This run uses the IHP SG13G2 PDK with a modified .lib file. The gates' delay, capacitance and power values were changed, so the results differ from those of the original IHP SG13G2. The other PDK files (.lef, .gds, wire RC) are unchanged.

## src/rtl/thermo_decoder_if.sv

```systemverilog
// Thermometer decoder bus: the sample side (thermometer code, complement rail
// and qualifier) plus the decoded result side (binary value, valid, flags).
// The master drives samples; the slave (the decoder) drives results.
interface thermo_decoder_if #(
  parameter int N_BITS = 8
);
  localparam int T = (1 << N_BITS) - 1;

  logic              thermo_in   [T:1];
  logic              thermo_in_b [T:1];
  logic              sample_valid;
  logic [N_BITS-1:0] binary_out;
  logic              out_valid;
  logic              rail_error;
  logic              bubble_flag;

  modport master (
    output thermo_in, thermo_in_b, sample_valid,
    input  binary_out, out_valid, rail_error, bubble_flag
  );

  modport slave (
    input  thermo_in, thermo_in_b, sample_valid,
    output binary_out, out_valid, rail_error, bubble_flag
  );
endinterface

```

## src/rtl/thermo_decoder.sv

```systemverilog
// Thermometer-to-binary decoder, 3-stage pipeline:
//   stage 0 captures the code and its complement rail,
//   stage 1 derives the rail/bubble flags and per-group popcounts,
//   stage 2 sums the groups and registers the result.
// Optional feature macro: THERMO_BUBBLE_CORRECT_EN. When defined, each code bit
// is replaced by the 3-input majority of itself and its neighbours before the
// count, so a single isolated bubble decodes to the intended level. Flags are
// always taken from the uncorrected capture.
module thermo_decoder #(
  parameter int N_BITS = 8,
  parameter int GROUP  = 16
) (
  input  logic              clk,
  input  logic              rst,
  thermo_decoder_if.slave   bus
);
  localparam int T  = (1 << N_BITS) - 1;
  localparam int NG = (T + 1) / GROUP;
  localparam int CW = $clog2(GROUP + 1);

  // ---------------- stage 0: capture ----------------
  logic [T:1]   t0_reg;
  logic [T-1:1] tb0_reg;
  logic         v0_reg;

  // Capture a qualified sample; data holds when nothing is offered.
  always_ff @(posedge clk or negedge rst) begin
    if (!rst) begin
      t0_reg  <= '0;
      tb0_reg <= '0;
      v0_reg  <= 1'b0;
    end else begin
      v0_reg <= bus.sample_valid;
      if (bus.sample_valid) begin
        for (int i = 1; i <= T; i++) begin
          t0_reg[i] <= bus.thermo_in[i];
        end
        for (int i = 1; i <= T - 1; i++) begin
          tb0_reg[i] <= bus.thermo_in_b[i];
        end
      end
    end
  end

  // ---------------- stage 1: flags, correction, partial counts ----------------
  logic [T-1:1] rail_bits;
  logic [T-1:1] bub_bits;
  logic [T:0]   code_pad;

  // Flags only look at positions 1..T-1 (the adjacent-pair range).
  genvar gi;
  generate
    for (gi = 1; gi <= T - 1; gi++) begin : g_flag
      assign rail_bits[gi] = t0_reg[gi] ~^ tb0_reg[gi];
      assign bub_bits[gi]  = ~t0_reg[gi] & t0_reg[gi+1];
    end
  endgenerate

  // Position 0 pads the first count group so every group is GROUP wide.
  assign code_pad[0] = 1'b0;

`ifdef THERMO_BUBBLE_CORRECT_EN
  // Below level 1 the code is implicitly 1, above level T it is implicitly 0.
  logic [T+1:0] ext;
  assign ext = {1'b0, t0_reg, 1'b1};
  generate
    for (gi = 1; gi <= T; gi++) begin : g_maj
      assign code_pad[gi] = (ext[gi-1] & ext[gi]) |
                            (ext[gi-1] & ext[gi+1]) |
                            (ext[gi]   & ext[gi+1]);
    end
  endgenerate
`else
  assign code_pad[T:1] = t0_reg;
`endif

  logic [CW-1:0] grp_cnt [NG];

  // Popcount of each GROUP-wide slice of the (padded) code.
  always_comb begin
    for (int g = 0; g < NG; g++) begin
      grp_cnt[g] = '0;
      for (int b = 0; b < GROUP; b++) begin
        grp_cnt[g] = grp_cnt[g] + CW'(code_pad[g*GROUP + b]);
      end
    end
  end

  logic [CW-1:0] cnt_reg [NG];
  logic          rail1_reg;
  logic          bub1_reg;
  logic          v1_reg;

  // Register partial counts and flags for a valid stage-0 sample.
  always_ff @(posedge clk or negedge rst) begin
    if (!rst) begin
      for (int g = 0; g < NG; g++) begin
        cnt_reg[g] <= '0;
      end
      rail1_reg <= 1'b0;
      bub1_reg  <= 1'b0;
      v1_reg    <= 1'b0;
    end else begin
      v1_reg <= v0_reg;
      if (v0_reg) begin
        cnt_reg   <= grp_cnt;
        rail1_reg <= |rail_bits;
        bub1_reg  <= |bub_bits;
      end
    end
  end

  // ---------------- stage 2: sum and output ----------------
  logic [N_BITS-1:0] sum;

  // Total never exceeds T, so N_BITS holds it without saturation.
  always_comb begin
    sum = '0;
    for (int g = 0; g < NG; g++) begin
      sum = sum + N_BITS'(cnt_reg[g]);
    end
  end

  logic [N_BITS-1:0] bin_reg;
  logic              out_valid_reg;
  logic              rail_reg;
  logic              bub_reg;

  // Outputs update only on a valid result and otherwise hold.
  always_ff @(posedge clk or negedge rst) begin
    if (!rst) begin
      bin_reg       <= '0;
      out_valid_reg <= 1'b0;
      rail_reg      <= 1'b0;
      bub_reg       <= 1'b0;
    end else begin
      out_valid_reg <= v1_reg;
      if (v1_reg) begin
        bin_reg  <= sum;
        rail_reg <= rail1_reg;
        bub_reg  <= bub1_reg;
      end
    end
  end

  assign bus.binary_out  = bin_reg;
  assign bus.out_valid   = out_valid_reg;
  assign bus.rail_error  = rail_reg;
  assign bus.bubble_flag = bub_reg;
endmodule

```

## src/flat_wrapper.sv

```systemverilog
// flat-port wrapper written by rule: the top's interface ports become plain ports
module thermo_decoder_flat 
#(
  parameter int N_BITS = 8,
  parameter int GROUP  = 16
)
  (clk, rst, bus_thermo_in, bus_thermo_in_b, bus_sample_valid, bus_binary_out, bus_out_valid, bus_rail_error, bus_bubble_flag);
  thermo_decoder_if #(.N_BITS(N_BITS)) bus_i ();
  input  logic clk;
  input  logic rst;
  input wire logic [$bits(bus_i.thermo_in)-1:0] bus_thermo_in;
  input wire logic [$bits(bus_i.thermo_in_b)-1:0] bus_thermo_in_b;
  input wire logic [$bits(bus_i.sample_valid)-1:0] bus_sample_valid;
  output wire logic [$bits(bus_i.binary_out)-1:0] bus_binary_out;
  output wire logic [$bits(bus_i.out_valid)-1:0] bus_out_valid;
  output wire logic [$bits(bus_i.rail_error)-1:0] bus_rail_error;
  output wire logic [$bits(bus_i.bubble_flag)-1:0] bus_bubble_flag;
  assign bus_i.thermo_in = {>>{bus_thermo_in}};
  assign bus_i.thermo_in_b = {>>{bus_thermo_in_b}};
  assign bus_i.sample_valid = bus_sample_valid;
  assign bus_binary_out = bus_i.binary_out;
  assign bus_out_valid = bus_i.out_valid;
  assign bus_rail_error = bus_i.rail_error;
  assign bus_bubble_flag = bus_i.bubble_flag;
  thermo_decoder #(.N_BITS(N_BITS), .GROUP(GROUP)) u_core (.clk(clk), .rst(rst), .bus(bus_i));
endmodule
```

## config.mk

```make
export PLATFORM = ihp-sg13g2
export DESIGN_NAME = thermo_decoder_flat
export DESIGN_NICKNAME = d
export VERILOG_FILES = /design/src/rtl/thermo_decoder_if.sv /design/src/rtl/thermo_decoder.sv /design/src/flat_wrapper.sv
export SDC_FILE = /design/constraint.sdc
export NUM_CORES = 2
export LEC_CHECK = 0
export BUFFER_PORTS_ARGS = -buffer_cell sg13g2_buf_4
export CAP_MARGIN = 20
export CORE_MARGIN = 22
export CORE_UTILIZATION = 25
export DETAILED_ROUTE_END_ITERATION = 12
export LIB_FILES = /design/modified/sg13g2_stdcell_typ_1p20V_25C.lib
export PLACE_DENSITY_LB_ADDON = 0.15
export SKIP_CTS_REPAIR_TIMING = 1
export SLEW_MARGIN = 20
export SYNTH_ARGS = -nofsm -noshare
export SYNTH_HDL_FRONTEND = slang
export SYNTH_SLANG_ARGS = --single-unit
```

## constraint.sdc

```tcl
create_clock -name clk -period 3 [get_ports clk]
set_input_delay 0.15 -clock clk [delete_from_list [all_inputs] [get_ports clk]]
set_output_delay 0.15 -clock clk [all_outputs]
set_load 0.01 [all_outputs]
```

## ihp-sg13g2_excerpts/config.mk

```make
# Excerpt of ihp-sg13g2/config.mk
# The design's config.mk overrides what is set with ?=.
export DONT_USE_CELLS += \
sg13g2_lgcp_1 \
sg13g2_sighold \
sg13g2_slgcp_1 \
sg13g2_dfrbp_2
export MIN_ROUTING_LAYER    ?= Metal2
export MAX_ROUTING_LAYER    ?= Metal5
```

## ihp-sg13g2_excerpts/tech.lef

```lef
# Excerpt of ihp-sg13g2/lef/sg13g2_tech.lef
LAYER Metal1
  TYPE ROUTING ;
  DIRECTION HORIZONTAL ;
  PITCH 0.42 ;
  WIDTH 0.16 ;
END Metal1
LAYER Metal2
  TYPE ROUTING ;
  DIRECTION VERTICAL ;
  PITCH 0.48 ;
  WIDTH 0.20 ;
END Metal2
LAYER Metal3
  TYPE ROUTING ;
  DIRECTION HORIZONTAL ;
  PITCH 0.42 ;
  WIDTH 0.20 ;
END Metal3
LAYER Metal4
  TYPE ROUTING ;
  DIRECTION VERTICAL ;
  PITCH 0.48 ;
  WIDTH 0.20 ;
END Metal4
LAYER Metal5
  TYPE ROUTING ;
  DIRECTION HORIZONTAL ;
  PITCH 0.42 ;
  WIDTH 0.20 ;
END Metal5
# Excerpt of ihp-sg13g2/lef/sg13g2_stdcell.lef
SITE CoreSite
  CLASS CORE ;
  SIZE 0.48 BY 3.78 ;
END CoreSite
```

## ihp-sg13g2_excerpts/setRC.tcl

```tcl
# Excerpt of ihp-sg13g2/setRC.tcl
# kohm/um and pF/um, for estimates until the routed wires are extracted.
set_layer_rc -layer Metal2 -resistance 2.53519E-03 -capacitance 1.69121E-04
set_layer_rc -layer Metal3 -resistance 1.54329E-03 -capacitance 1.82832E-04
set_layer_rc -layer Metal4 -resistance 6.31424E-04 -capacitance 1.66454E-04
set_layer_rc -layer Metal5 -resistance 6.84051E-04 -capacitance 8.57431E-05
set_wire_rc -signal -resistance 2.07259E-03 -capacitance 1.73072E-04
set_wire_rc -clock -resistance 2.48603E-03 -capacitance 1.44812E-04
```

## ihp-sg13g2_excerpts/modified/cells.lib

```liberty
/* modified .lib (not the original values) */
/* Excerpt of the modified library that the flow read. It holds, for a selection of cell families,
   the type with the most total area after synthesis. It also covers part of the worst setup path
   after layout. Delay tables are given for some arcs of that path, cut to the rows and columns near
   its slews and loads. Further tables are examples, with their first few index points only. Other
   cells, attributes and tables are omitted. */
/* /design/modified/sg13g2_stdcell_typ_1p20V_25C.lib (modified) */
library (sg13g2_stdcell_typ_1p20V_25C) {
  delay_model : table_lookup;
  capacitive_load_unit (1,pf);
  leakage_power_unit : "1pW";
  time_unit : "1ns";
  voltage_unit : "1V";
  input_threshold_pct_fall : 50;
  input_threshold_pct_rise : 50;
  nom_voltage : 1.2;
  output_threshold_pct_fall : 50;
  output_threshold_pct_rise : 50;
  slew_lower_threshold_pct_fall : 20;
  slew_lower_threshold_pct_rise : 20;
  slew_upper_threshold_pct_fall : 80;
  slew_upper_threshold_pct_rise : 80;
  power_lut_template (POWER_7x7ds1) {
    variable_1 : input_transition_time;
    variable_2 : total_output_net_capacitance;
  }
  lu_table_template (TIMING_DELAY_7x7ds1) {
    variable_1 : input_net_transition;
    variable_2 : total_output_net_capacitance;
  }
  power_lut_template (passive_POWER_7x1ds1) {
    variable_1 : input_transition_time;
  }
  cell (sg13g2_a21oi_1) {
    area : 9.072;
    cell_leakage_power : 170.571;
    pin (Y) {
      direction : "output";
      function : "!((A1*A2)+B1)";
      max_capacitance : 0.3;
    }
    pin (A1) {
      direction : "input";
      capacitance : 0.00241114;
    }
    pin (A2) {
      direction : "input";
      capacitance : 0.00243959;
    }
    pin (B1) {
      direction : "input";
      capacitance : 0.00230263;
    }
  }
  cell (sg13g2_a21oi_2) {
    area : 14.5152;
    pin (Y) {
      direction : "output";
      function : "!((A1*A2)+B1)";
      max_capacitance : 0.6;
      timing () {
        related_pin : "A2";
        timing_sense : negative_unate;
        timing_type : combinational;
        cell_fall (TIMING_DELAY_7x7ds1) {
          index_1 ("0.174, 0.3294");
          index_2 ("0.001, 0.0468, 0.078");
          values ( \
            "0.0736411, 0.176443, 0.233668", \
            "0.0945965, 0.221739, 0.285603" \
          );
        }
      }
    }
    pin (A1) {
      direction : "input";
      capacitance : 0.00465043;
    }
    pin (A2) {
      direction : "input";
      capacitance : 0.00486422;
    }
    pin (B1) {
      direction : "input";
      capacitance : 0.00451209;
    }
  }
  cell (sg13g2_and2_1) {
    area : 9.072;
    cell_leakage_power : 355.034;
    pin (X) {
      direction : "output";
      function : "(A*B)";
      max_capacitance : 0.3;
      timing () {
        related_pin : "A";
        timing_sense : positive_unate;
        timing_type : combinational;
        cell_rise (TIMING_DELAY_7x7ds1) {
          index_1 ("0.0186, 0.0966, 0.174");
          index_2 ("0.001, 0.0234, 0.039");
          values ( \
            "0.0629826, 0.128328, 0.169846", \
            "0.0935628, 0.159833, 0.201278", \
            "0.11363, 0.180685, 0.222346" \
          );
        }
      }
    }
    pin (A) {
      direction : "input";
      capacitance : 0.00233916;
    }
    pin (B) {
      direction : "input";
      capacitance : 0.00233323;
    }
  }
  cell (sg13g2_buf_1) {
    area : 7.2576;
    cell_leakage_power : 232.769;
    pin (X) {
      direction : "output";
      function : "A";
      max_capacitance : 0.3;
    }
    pin (A) {
      direction : "input";
      capacitance : 0.00201442;
    }
  }
  cell (sg13g2_buf_2) {
    area : 9.072;
    pin (X) {
      direction : "output";
      function : "A";
      max_capacitance : 0.6;
      timing () {
        related_pin : "A";
        timing_sense : positive_unate;
        timing_type : combinational;
        cell_rise (TIMING_DELAY_7x7ds1) {
          index_1 ("0.174, 0.3294, 0.6408");
          index_2 ("0.001, 0.0468");
          values ( \
            "0.117733, 0.190429", \
            "0.152792, 0.229717", \
            "0.200937, 0.287749" \
          );
        }
      }
    }
    pin (A) {
      direction : "input";
      capacitance : 0.00233114;
    }
  }
  cell (sg13g2_dfrbpq_1) {
    area : 48.9888;
    cell_leakage_power : 704.512;
    pin (Q) {
      direction : "output";
      function : "IQ";
      max_capacitance : 0.3;
    }
    pin (CLK) {
      direction : "input";
      capacitance : 0.00246502;
      internal_power () {
        rise_power (passive_POWER_7x1ds1) {
          index_1 ("0.0186, 0.0966, 0.174");
          values ( \
            "0.0100526, 0.00970106, 0.00972508" \
          );
        }
      }
    }
    pin (D) {
      direction : "input";
      capacitance : 0.00126346;
    }
    pin (RESET_B) {
      direction : "input";
      capacitance : 0.00452713;
    }
    ff (IQ,IQN) {
      clear : "RESET_B'";
      clocked_on : "CLK";
      next_state : "D";
    }
  }
  cell (sg13g2_dfrbpq_2) {
    area : 50.8032;
    pin (Q) {
      direction : "output";
      function : "IQ";
      max_capacitance : 0.6;
      timing () {
        related_pin : "CLK";
        timing_sense : non_unate;
        timing_type : rising_edge;
        cell_fall (TIMING_DELAY_7x7ds1) {
          index_1 ("0.0186, 0.0966");
          index_2 ("0.001, 0.0468");
          values ( \
            "0.141777, 0.194794", \
            "0.173717, 0.226673" \
          );
        }
      }
    }
    pin (CLK) {
      direction : "input";
      capacitance : 0.00247336;
    }
    pin (D) {
      direction : "input";
      capacitance : 0.00126672;
    }
    pin (RESET_B) {
      direction : "input";
      capacitance : 0.00456634;
    }
    ff (IQ,IQN) {
      clear : "RESET_B'";
      clocked_on : "CLK";
      next_state : "D";
    }
  }
  cell (sg13g2_inv_1) {
    area : 5.4432;
    cell_leakage_power : 98.915;
    pin (Y) {
      direction : "output";
      function : "!(A)";
      max_capacitance : 0.3;
      timing () {
        related_pin : "A";
        timing_sense : negative_unate;
        timing_type : combinational;
        cell_rise (TIMING_DELAY_7x7ds1) {
          index_1 ("0.0186, 0.0966, 0.174");
          index_2 ("0.001, 0.0234");
          values ( \
            "0.0285849, 0.118007", \
            "0.0553684, 0.177057", \
            "0.0687484, 0.223832" \
          );
        }
      }
    }
    pin (A) {
      direction : "input";
      capacitance : 0.00226529;
    }
  }
  cell (sg13g2_mux2_1) {
    area : 18.144;
    cell_leakage_power : 495.141;
    pin (X) {
      direction : "output";
      function : "(!S*A0)+(S*A1)";
      max_capacitance : 0.3;
      timing () {
        related_pin : "A0";
        timing_sense : positive_unate;
        timing_type : combinational;
        cell_rise (TIMING_DELAY_7x7ds1) {
          index_1 ("0.0186, 0.0966");
          index_2 ("0.001, 0.0234, 0.039");
          values ( \
            "0.0793178, 0.150218, 0.194784", \
            "0.114972, 0.186207, 0.23087" \
          );
        }
      }
      internal_power () {
        related_pin : "S";
        rise_power (POWER_7x7ds1) {
          index_1 ("0.0186, 0.0966");
          index_2 ("0.001, 0.0234");
          values ( \
            "0.00644451, 0.00671473", \
            "0.00637966, 0.00663618" \
          );
        }
      }
    }
    pin (A0) {
      direction : "input";
      capacitance : 0.0025303;
    }
    pin (A1) {
      direction : "input";
      capacitance : 0.002625;
    }
    pin (S) {
      direction : "input";
      capacitance : 0.00459578;
    }
  }
  cell (sg13g2_nand2_1) {
    area : 7.2576;
    cell_leakage_power : 168.991;
    pin (Y) {
      direction : "output";
      function : "!(A*B)";
      max_capacitance : 0.3;
    }
    pin (A) {
      direction : "input";
      capacitance : 0.00216445;
    }
    pin (B) {
      direction : "input";
      capacitance : 0.00223359;
    }
  }
  cell (sg13g2_nand3_1) {
    area : 9.072;
    pin (Y) {
      direction : "output";
      function : "!(A*B*C)";
      max_capacitance : 0.3;
      timing () {
        related_pin : "A";
        timing_sense : negative_unate;
        timing_type : combinational;
        cell_rise (TIMING_DELAY_7x7ds1) {
          index_1 ("0.0186, 0.0966, 0.174");
          index_2 ("0.001, 0.0234, 0.039");
          values ( \
            "0.0230567, 0.0804485, 0.119363", \
            "0.0443648, 0.119131, 0.159297", \
            "0.0549383, 0.149871, 0.194665" \
          );
        }
      }
    }
    pin (A) {
      direction : "input";
      capacitance : 0.00215983;
    }
    pin (B) {
      direction : "input";
      capacitance : 0.00225712;
    }
    pin (C) {
      direction : "input";
      capacitance : 0.00223438;
    }
  }
  cell (sg13g2_nor2_1) {
    area : 7.2576;
    cell_leakage_power : 129.361;
    pin (Y) {
      direction : "output";
      function : "!(A+B)";
      max_capacitance : 0.3;
    }
    pin (A) {
      direction : "input";
      capacitance : 0.00288865;
    }
    pin (B) {
      direction : "input";
      capacitance : 0.00277311;
    }
  }
  cell (sg13g2_nor3_2) {
    area : 16.3296;
    pin (Y) {
      direction : "output";
      function : "!(A+B+C)";
      max_capacitance : 0.6;
      timing () {
        related_pin : "A";
        timing_sense : negative_unate;
        timing_type : combinational;
        cell_fall (TIMING_DELAY_7x7ds1) {
          index_1 ("0.0186, 0.0966, 0.174");
          index_2 ("0.001, 0.0468");
          values ( \
            "0.0415106, 0.128098", \
            "0.0894493, 0.20267", \
            "0.117482, 0.260572" \
          );
        }
      }
    }
    pin (A) {
      direction : "input";
      capacitance : 0.00547171;
    }
    pin (B) {
      direction : "input";
      capacitance : 0.00546421;
    }
    pin (C) {
      direction : "input";
      capacitance : 0.00529326;
    }
  }
  cell (sg13g2_o21ai_1) {
    area : 9.072;
    cell_leakage_power : 231.751;
    pin (Y) {
      direction : "output";
      function : "!((A1+A2)*B1)";
      max_capacitance : 0.3;
      timing () {
        related_pin : "A2";
        timing_sense : negative_unate;
        timing_type : combinational;
        cell_rise (TIMING_DELAY_7x7ds1) {
          index_1 ("0.0186, 0.0966");
          index_2 ("0.001, 0.0234");
          values ( \
            "0.0888954, 0.328873", \
            "0.133604, 0.383028" \
          );
        }
      }
    }
    pin (A1) {
      direction : "input";
      capacitance : 0.00279839;
    }
    pin (A2) {
      direction : "input";
      capacitance : 0.0027727;
    }
    pin (B1) {
      direction : "input";
      capacitance : 0.00266399;
    }
  }
  cell (sg13g2_or2_1) {
    area : 9.072;
    cell_leakage_power : 324.004;
    pin (X) {
      direction : "output";
      function : "(A+B)";
      max_capacitance : 0.3;
    }
    pin (A) {
      direction : "input";
      capacitance : 0.00251812;
    }
    pin (B) {
      direction : "input";
      capacitance : 0.00234306;
    }
  }
  cell (sg13g2_or4_2) {
    area : 16.3296;
    pin (X) {
      direction : "output";
      function : "(A+B+C+D)";
      max_capacitance : 0.6;
      timing () {
        related_pin : "D";
        timing_sense : positive_unate;
        timing_type : combinational;
        cell_fall (TIMING_DELAY_7x7ds1) {
          index_1 ("0.0186, 0.0966");
          index_2 ("0.001, 0.0468");
          values ( \
            "0.188688, 0.295125", \
            "0.214835, 0.321014" \
          );
        }
      }
    }
    pin (A) {
      direction : "input";
      capacitance : 0.00261928;
    }
    pin (B) {
      direction : "input";
      capacitance : 0.00254503;
    }
    pin (C) {
      direction : "input";
      capacitance : 0.00251277;
    }
    pin (D) {
      direction : "input";
      capacitance : 0.00242562;
    }
  }
  cell (sg13g2_xnor2_1) {
    area : 14.5152;
    cell_leakage_power : 535.609;
    pin (Y) {
      direction : "output";
      function : "!(A^B)";
      max_capacitance : 0.3;
      timing () {
        related_pin : "A";
        timing_sense : non_unate;
        timing_type : combinational;
        cell_rise (TIMING_DELAY_7x7ds1) {
          index_1 ("0.0186, 0.0966");
          index_2 ("0.001, 0.0234, 0.039");
          values ( \
            "0.0527642, 0.180823, 0.268057", \
            "0.0794797, 0.212026, 0.299613" \
          );
        }
      }
      internal_power () {
        related_pin : "B";
        rise_power (POWER_7x7ds1) {
          index_1 ("0.0186, 0.0966");
          index_2 ("0.001, 0.0234, 0.039");
          values ( \
            "0.00628418, 0.00625806, 0.00611549", \
            "0.0060178, 0.00614234, 0.00611208" \
          );
        }
      }
    }
    pin (A) {
      direction : "input";
      capacitance : 0.00416012;
    }
    pin (B) {
      direction : "input";
      capacitance : 0.00376535;
    }
  }
}
```

(results with the modified .lib)
* Yosys cells after proc, flatten, opt, wreduce, memory -nomap -nowiden
Index checks and enable logic that the tools add are counted.
** Storage, ports and cells
- Register bits after elaboration :: 604
- Input bits :: 513
- Output and inout bits :: 11
- Logic and storage cells :: 1044
** Operators by class
- Add/sub/neg operators :: 254
- Bitwise logic cells :: 762
- Reduce and logical (&&, ||, !) cells :: 2
** Operator list (number)
- $add A5 B1 Y5 :: 223
- $reduce_or A254 Y1 :: 2
- $and A1 B1 Y1 :: 254
- $not A1 Y1 :: 254
- $xnor A1 B1 Y1 :: 254
- $add A8 B5 Y8 :: 14
- $add A1 B1 Y2 :: 16
- $add A5 B5 Y6 :: 1

* Depth between registers and ports, before layout
- Depth in word-level cells :: 15
- Gate-level depth with buffers :: 24
- Depth with buffers taken out :: 16

* Worst setup path after synthesis
Ideal clock, no wire load.
- Kind :: register -> register
- Start :: register u_core.cnt_reg[71] (netlist name)
- End :: register u_core.bin_reg[7], in the netlist u_core.bus.binary_out[7]
- Setup time :: 0.102 ns
- Data arrival time :: 2.605 ns
- Data required time :: 2.898 ns
- Path slack :: 0.293 ns
- Stages on the path, launching flop included :: 23
- Buffers on the path :: 6
- Clock period less this slack :: 2.707 ns
- Cells stage by stage :: dfrbpq_1 > buf_4 > a22oi_1 > buf_2 > o21ai_1 > buf_2 > a21o_1 > buf_1 > a21oi_1 > nor4_1 > xnor2_1 > xnor2_1 > or2_1 > buf_4 > a21oi_2 > o21ai_1 > or2_1 > buf_4 > nor3_1 > nor3_1 > nor3_2 > or4_2 > nand3_1
** On the way
- Cells in the longest elaborated chain, start to end :: 15
** Ends and longest elaborated chain
- start: declaration :: line thermo_decoder.sv:89 : logic [CW-1:0] cnt_reg [NG];
- start signal: assignment :: line thermo_decoder.sv:106 : cnt_reg <= grp_cnt;
- $add A5 B5 Y6 :: line thermo_decoder.sv:120 : sum = sum + N_BITS'(cnt_reg[g]);
- $add A8 B5 Y8 (14 in series) :: line thermo_decoder.sv:120
- end signal: assignment :: line thermo_decoder.sv:139 : bin_reg <= sum;
- end: declaration :: line thermo_decoder.sv:124 : logic [N_BITS-1:0] bin_reg;
No other way between the ends.
A chain may end at the register's enable or synchronous reset.

* Final worst setup path
- Start :: register u_core.cnt_reg[20] (netlist name)
- End :: register u_core.bin_reg[7], in the netlist u_core.bus.binary_out[7]
** On the way
- Cells in the longest elaborated chain, start to end :: 5
** Ends and longest elaborated chain (line)
- $add A8 B5 Y8 (5 in series) :: thermo_decoder.sv:120
No other way between the ends.

* The excerpt's cells in the synthesized netlist
** Instances and area
- dfrbpq_1 :: number 603, area 29540.2 um^2
- mux2_1 :: number 419, area 7602.3 um^2
- xnor2_1 :: number 473, area 6865.7 um^2
- buf_1 :: number 612, area 4441.7 um^2
- o21ai_1 :: number 442, area 4009.8 um^2
- nand2_1 :: number 360, area 2612.7 um^2
- a21oi_1 :: number 264, area 2395.0 um^2
- nor2_1 :: number 311, area 2257.1 um^2
- inv_1 :: number 232, area 1262.8 um^2
- or2_1 :: number 124, area 1124.9 um^2
- and2_1 :: number 69, area 626.0 um^2
- nand3_1 :: number 42, area 381.0 um^2
- buf_2 :: number 21, area 190.5 um^2
- a21oi_2 :: number 5, area 72.6 um^2
- nor3_2 :: number 2, area 32.7 um^2
- or4_2 :: number 1, area 16.3 um^2
- other types (22) :: number 822, area 9742.4 um^2
- all cells :: number 4802, area 73173.8 um^2

* Cell delays on the worst setup path of the routed design
Loads are pin plus wire capacitance. Wire resistance can move a delay away from a plain table lookup.
** Start of the path
- Kind :: register -> register
- Clock arrival at the launching flip-flop :: 0.3530 ns
** Arc by arc
- dfrbpq_2 :: pins CLK -> Q, edges rise -> fall, wire delay to the input 0.0000 ns, input transition 0.0235 ns, fanout 4, load capacitance 0.0125 pF, cell delay 0.1571 ns, output arrival 0.5100 ns
- o21ai_1 :: pins A1 -> Y, edges fall -> rise, wire delay to the input 0.0001 ns, input transition 0.0276 ns, fanout 2, load capacitance 0.0071 pF, cell delay 0.1722 ns, output arrival 0.6823 ns
- a22oi_1 :: pins A1 -> Y, edges rise -> fall, wire delay to the input 0.0001 ns, input transition 0.1623 ns, fanout 2, load capacitance 0.0072 pF, cell delay 0.1077 ns, output arrival 0.7900 ns
- o21ai_1 :: pins A1 -> Y, edges fall -> rise, wire delay to the input 0.0001 ns, input transition 0.0749 ns, fanout 1, load capacitance 0.0141 pF, cell delay 0.2749 ns, output arrival 1.0650 ns
- buf_2 :: pins A -> X, edges rise -> rise, wire delay to the input 0.0004 ns, input transition 0.2581 ns, fanout 4, load capacitance 0.0143 pF, cell delay 0.1584 ns, output arrival 1.2238 ns
- nand3_1 :: pins C -> Y, edges rise -> fall, wire delay to the input 0.0002 ns, input transition 0.0482 ns, fanout 6, load capacitance 0.0222 pF, cell delay 0.1770 ns, output arrival 1.4010 ns
- a221oi_1 :: pins B1 -> Y, edges fall -> rise, wire delay to the input 0.0004 ns, input transition 0.1875 ns, fanout 2, load capacitance 0.0146 pF, cell delay 0.2318 ns, output arrival 1.6331 ns
- nor4_2 :: pins D -> Y, edges rise -> fall, wire delay to the input 0.0002 ns, input transition 0.2042 ns, fanout 1, load capacitance 0.0070 pF, cell delay 0.1206 ns, output arrival 1.7540 ns
- nor4_2 :: pins A -> Y, edges fall -> rise, wire delay to the input 0.0001 ns, input transition 0.1144 ns, fanout 3, load capacitance 0.0128 pF, cell delay 0.3346 ns, output arrival 2.0886 ns
- nor2_1 :: pins A -> Y, edges rise -> fall, wire delay to the input 0.0001 ns, input transition 0.2648 ns, fanout 1, load capacitance 0.0034 pF, cell delay 0.1427 ns, output arrival 2.2314 ns
- a22oi_1 :: pins B2 -> Y, edges fall -> rise, wire delay to the input 0.0000 ns, input transition 0.0980 ns, fanout 1, load capacitance 0.0038 pF, cell delay 0.0805 ns, output arrival 2.3118 ns
- a22oi_1 :: pins B1 -> Y, edges rise -> fall, wire delay to the input 0.0000 ns, input transition 0.0723 ns, fanout 3, load capacitance 0.0114 pF, cell delay 0.0885 ns, output arrival 2.4004 ns
- o21ai_1 :: pins A2 -> Y, edges fall -> rise, wire delay to the input 0.0001 ns, input transition 0.0865 ns, fanout 2, load capacitance 0.0098 pF, cell delay 0.2255 ns, output arrival 2.6260 ns
- a21oi_2 :: pins A2 -> Y, edges rise -> fall, wire delay to the input 0.0001 ns, input transition 0.2047 ns, fanout 2, load capacitance 0.0070 pF, cell delay 0.0919 ns, output arrival 2.7179 ns
- a221oi_1 :: pins C1 -> Y, edges fall -> rise, wire delay to the input 0.0001 ns, input transition 0.0516 ns, fanout 2, load capacitance 0.0099 pF, cell delay 0.1186 ns, output arrival 2.8366 ns
- nor3_2 :: pins A -> Y, edges rise -> fall, wire delay to the input 0.0001 ns, input transition 0.1577 ns, fanout 2, load capacitance 0.0081 pF, cell delay 0.1327 ns, output arrival 2.9694 ns
- or4_2 :: pins D -> X, edges fall -> fall, wire delay to the input 0.0001 ns, input transition 0.0842 ns, fanout 1, load capacitance 0.0031 pF, cell delay 0.2156 ns, output arrival 3.1852 ns
- nand3_1 :: pins A -> Y, edges fall -> rise, wire delay to the input 0.0000 ns, input transition 0.0527 ns, fanout 1, load capacitance 0.0019 pF, cell delay 0.0350 ns, output arrival 3.2202 ns
** End of the path
- Data arrival time :: 3.2202 ns
- Data required time :: 3.2556 ns
- Path slack :: 0.0354 ns

(results with the modified .lib)
==> metrics.txt <==
placed cells 5,210; vias in the first global route 36,910; nets@finish 6,367; design area 93,100 um2; die height 585.0 um; slowest CP cell nor4_2; # rows 142; Tapcells 0; Top Layer Used Metal5; Post-Place Cell Area 79,860 um2; failing checks fanout limit; Fin. Hold Viols 0; worst-path cell chain o21ai_1, a22oi_1, o21ai_1, buf_2, nand3_1, a221oi_1, nor4_2, nor4_2, nor2_1, a22oi_1, a22oi_1, o21ai_1, a21oi_2, a221oi_1, nor3_2, or4_2, nand3_1; post-route minimum period 2965 ps; Synth Flop Type dfrbpq_1; Yosys top cell by area dfrbpq_1; crit end category register; via count 39,520; worst hold-check path type in2reg; Via density 6.743; max reg flops 255; clk slew on worst S/H paths 30 ps; top cells by area, synth dfrbpq_1 (40%), mux2_1 (10%), xnor2_1 (9.4%), buf_1 (6.1%), o21ai_1 (5.5%); Worst EP arrival 3220 ps; worst slew pin tran 689.4 ps; starting density of the core 0.2523; Worst Clk Skew 23.76 ps; wire per inst 51.56 um; Post-Route WL 302,200 um; Metal4 routed WL 21,550 um; ratio of cells with drive above 1 in the final layout 0.1200; TritonRoute pass-1 iters 5; maximum vdd ir drop 0.05108 V; CTS max path bufs 3; post-DP HPWL 259,500 um; Setup crit start kind register; #FFs+latches synth 603; Yosys Warn Count 1; max-cap check violation count 0; Power Dens Cells 428.2 nW/um2; most common cell in the netlist buf_1; H-tree levels 4; first-pass GRT wire length 386,000 um; # clock sinks 603; routability-driven placement congestion ratio 0.5878; Core ar. 290,100 um2; Metal3 wire len 141,000 um; Clock Latency Late Sink 370 ps; Pleak 29,200 nW; non-filler cells, final 5,861; Crit Path Category reg2reg; Die Width 585.0 um; initial antenna violation count 2; GRT Util Overall 0.1091; sequential area share after synthesis 0.4037; input/output buffers 522; die area 342,300 um2; total CTS buffers 94; Net Count, Synth 5,315; final setup fails 0; Initial DRC Count 3,427; Fmax 337.3 MHz; area growth from synthesis to layout 27.22%; worst path bufs/invs 1; delay-heaviest family, CP compound AO/OA/AOI/OAI gates; drt drc 0; most frequent cells after synthesis buf_1 (612), dfrbpq_1 (603), xnor2_1 (473), o21ai_1 (442), mux2_1 (419); crit-path max FO 6; slowest cell delay on critical path 330 ps; total I/O pin count 524; Post-DRT Antenna Nets 0; Synth top area share 0.4037; # fillers 19,010; status finished with violations; largest net degree at the start of global routing 17; grt ovf 0; CTS tree done; Yosys cell types 38; Metal2 Routed Length 138,400 um; pins over their fanout limit 1; Critical Path RT 3260 ps; root buffer cell buf_16; RSZ-0062 raised after global routing yes; synthesized area 73,180 um2; final worst-path cycle share 0.9882; Slew headroom 0.7251; Max Transition Viols Final 0; Synth Area per Inst 15.24 um2; cell count after synthesis 4,802
==> tightest hold or removal path, stage by stage <==
cell and delay, ps:
buf_4 60, nand2_1 100, o21ai_1 120
==> layer usage <==
layer | vias to the layer above | global-route usage
Metal5 | - | 0.0007829
Metal1 | 18720 | -
Metal3 | 1723 | 0.1877
Metal2 | 18990 | 0.2402
Metal4 | 90 | 0.01306
==> cells by family after synthesis <==
group	after synthesis	share of synthesized area
compound gates	1050	0.1452
flops	603	0.4037
xor+xnor	577	0.1145
simple gates	1274	0.1490
mux	419	0.1039
buf+inv	879	0.08376
==> where the power goes <==
group / total, mW / switching [mW] / internal (mW)
Clock: 5.92 / 2.50 / 3.39
Sequential: 12.4 / 1.04 / 11.4
Combinational: 21.5 / 12.8 / 8.71
==> worst paths after layout <==
kind	start	cells after the start	slack (ps)	endpoint
setup / recovery	u_core.cnt_reg[20]$_DFFE_PN0P_	17	40	u_core.bus.binary_out[7]$_DFFE_PN0P_
setup reg to reg	u_core.cnt_reg[20]$_DFFE_PN0P_	17	40	u_core.bus.binary_out[7]$_DFFE_PN0P_
hold reg to reg	u_core.bus.rail_error$_DFFE_PN0P_	1	280	u_core.bus.rail_error$_DFFE_PN0P_
min in group asynchronous	rst	2	220	u_core.t0_reg[150]$_DFFE_PN0P_
max in group asynchronous	rst	5	1870	u_core.tb0_reg[91]$_DFFE_PN0P_
hold / removal	bus_thermo_in[20]	3	110	u_core.t0_reg[21]$_DFFE_PN0P_
==> placed cells by master (no fill, tap or decap), drive strengths merged, types with 84 or more instances in the layout <==
master	netlist	routed
a21oi	269	269
buf	645	1193
xnor2	473	473
nand4	87	87
a22oi	168	168
xor2	104	104
dfrbpq	603	603
inv	234	235
a221oi	84	84
a21o	87	87
nand2	362	362
nor2	312	312
o21ai	442	442
or2	128	128
dlygate4sd3	0	509
mux2	419	419
==> final cells by class <==
type	count	area [um2]	area share
multi-input cells	3320	37620	0.4041
flip-flops and latches	603	29550	0.3174
repair buffers	1601	20150	0.2165
clock buffers	101	4487	0.04820
inverters	234	1277	0.01372
clock inverters	1	7.258	0.00007795
diodes	1	5.443	0.00005847
==> stage by stage <==
step           utilization  setup WS (ps)  hold WS (ps)  power (mW)  TNS [ps]
2_1_floorplan            -          293.1         160.4       28.14         0
4_1_cts             0.2908          78.64        -174.3       38.56         0
6_report            0.3209          35.41         111.3       39.87         0
3_5_place_dp        0.2753          82.52         278.7       32.62         0
5_1_grt             0.3209         -95.70         2.119       42.13    -139.2
3_3_place_gp        0.2753          74.11         272.2       32.44         0
(Power assumes the default switching activity.)
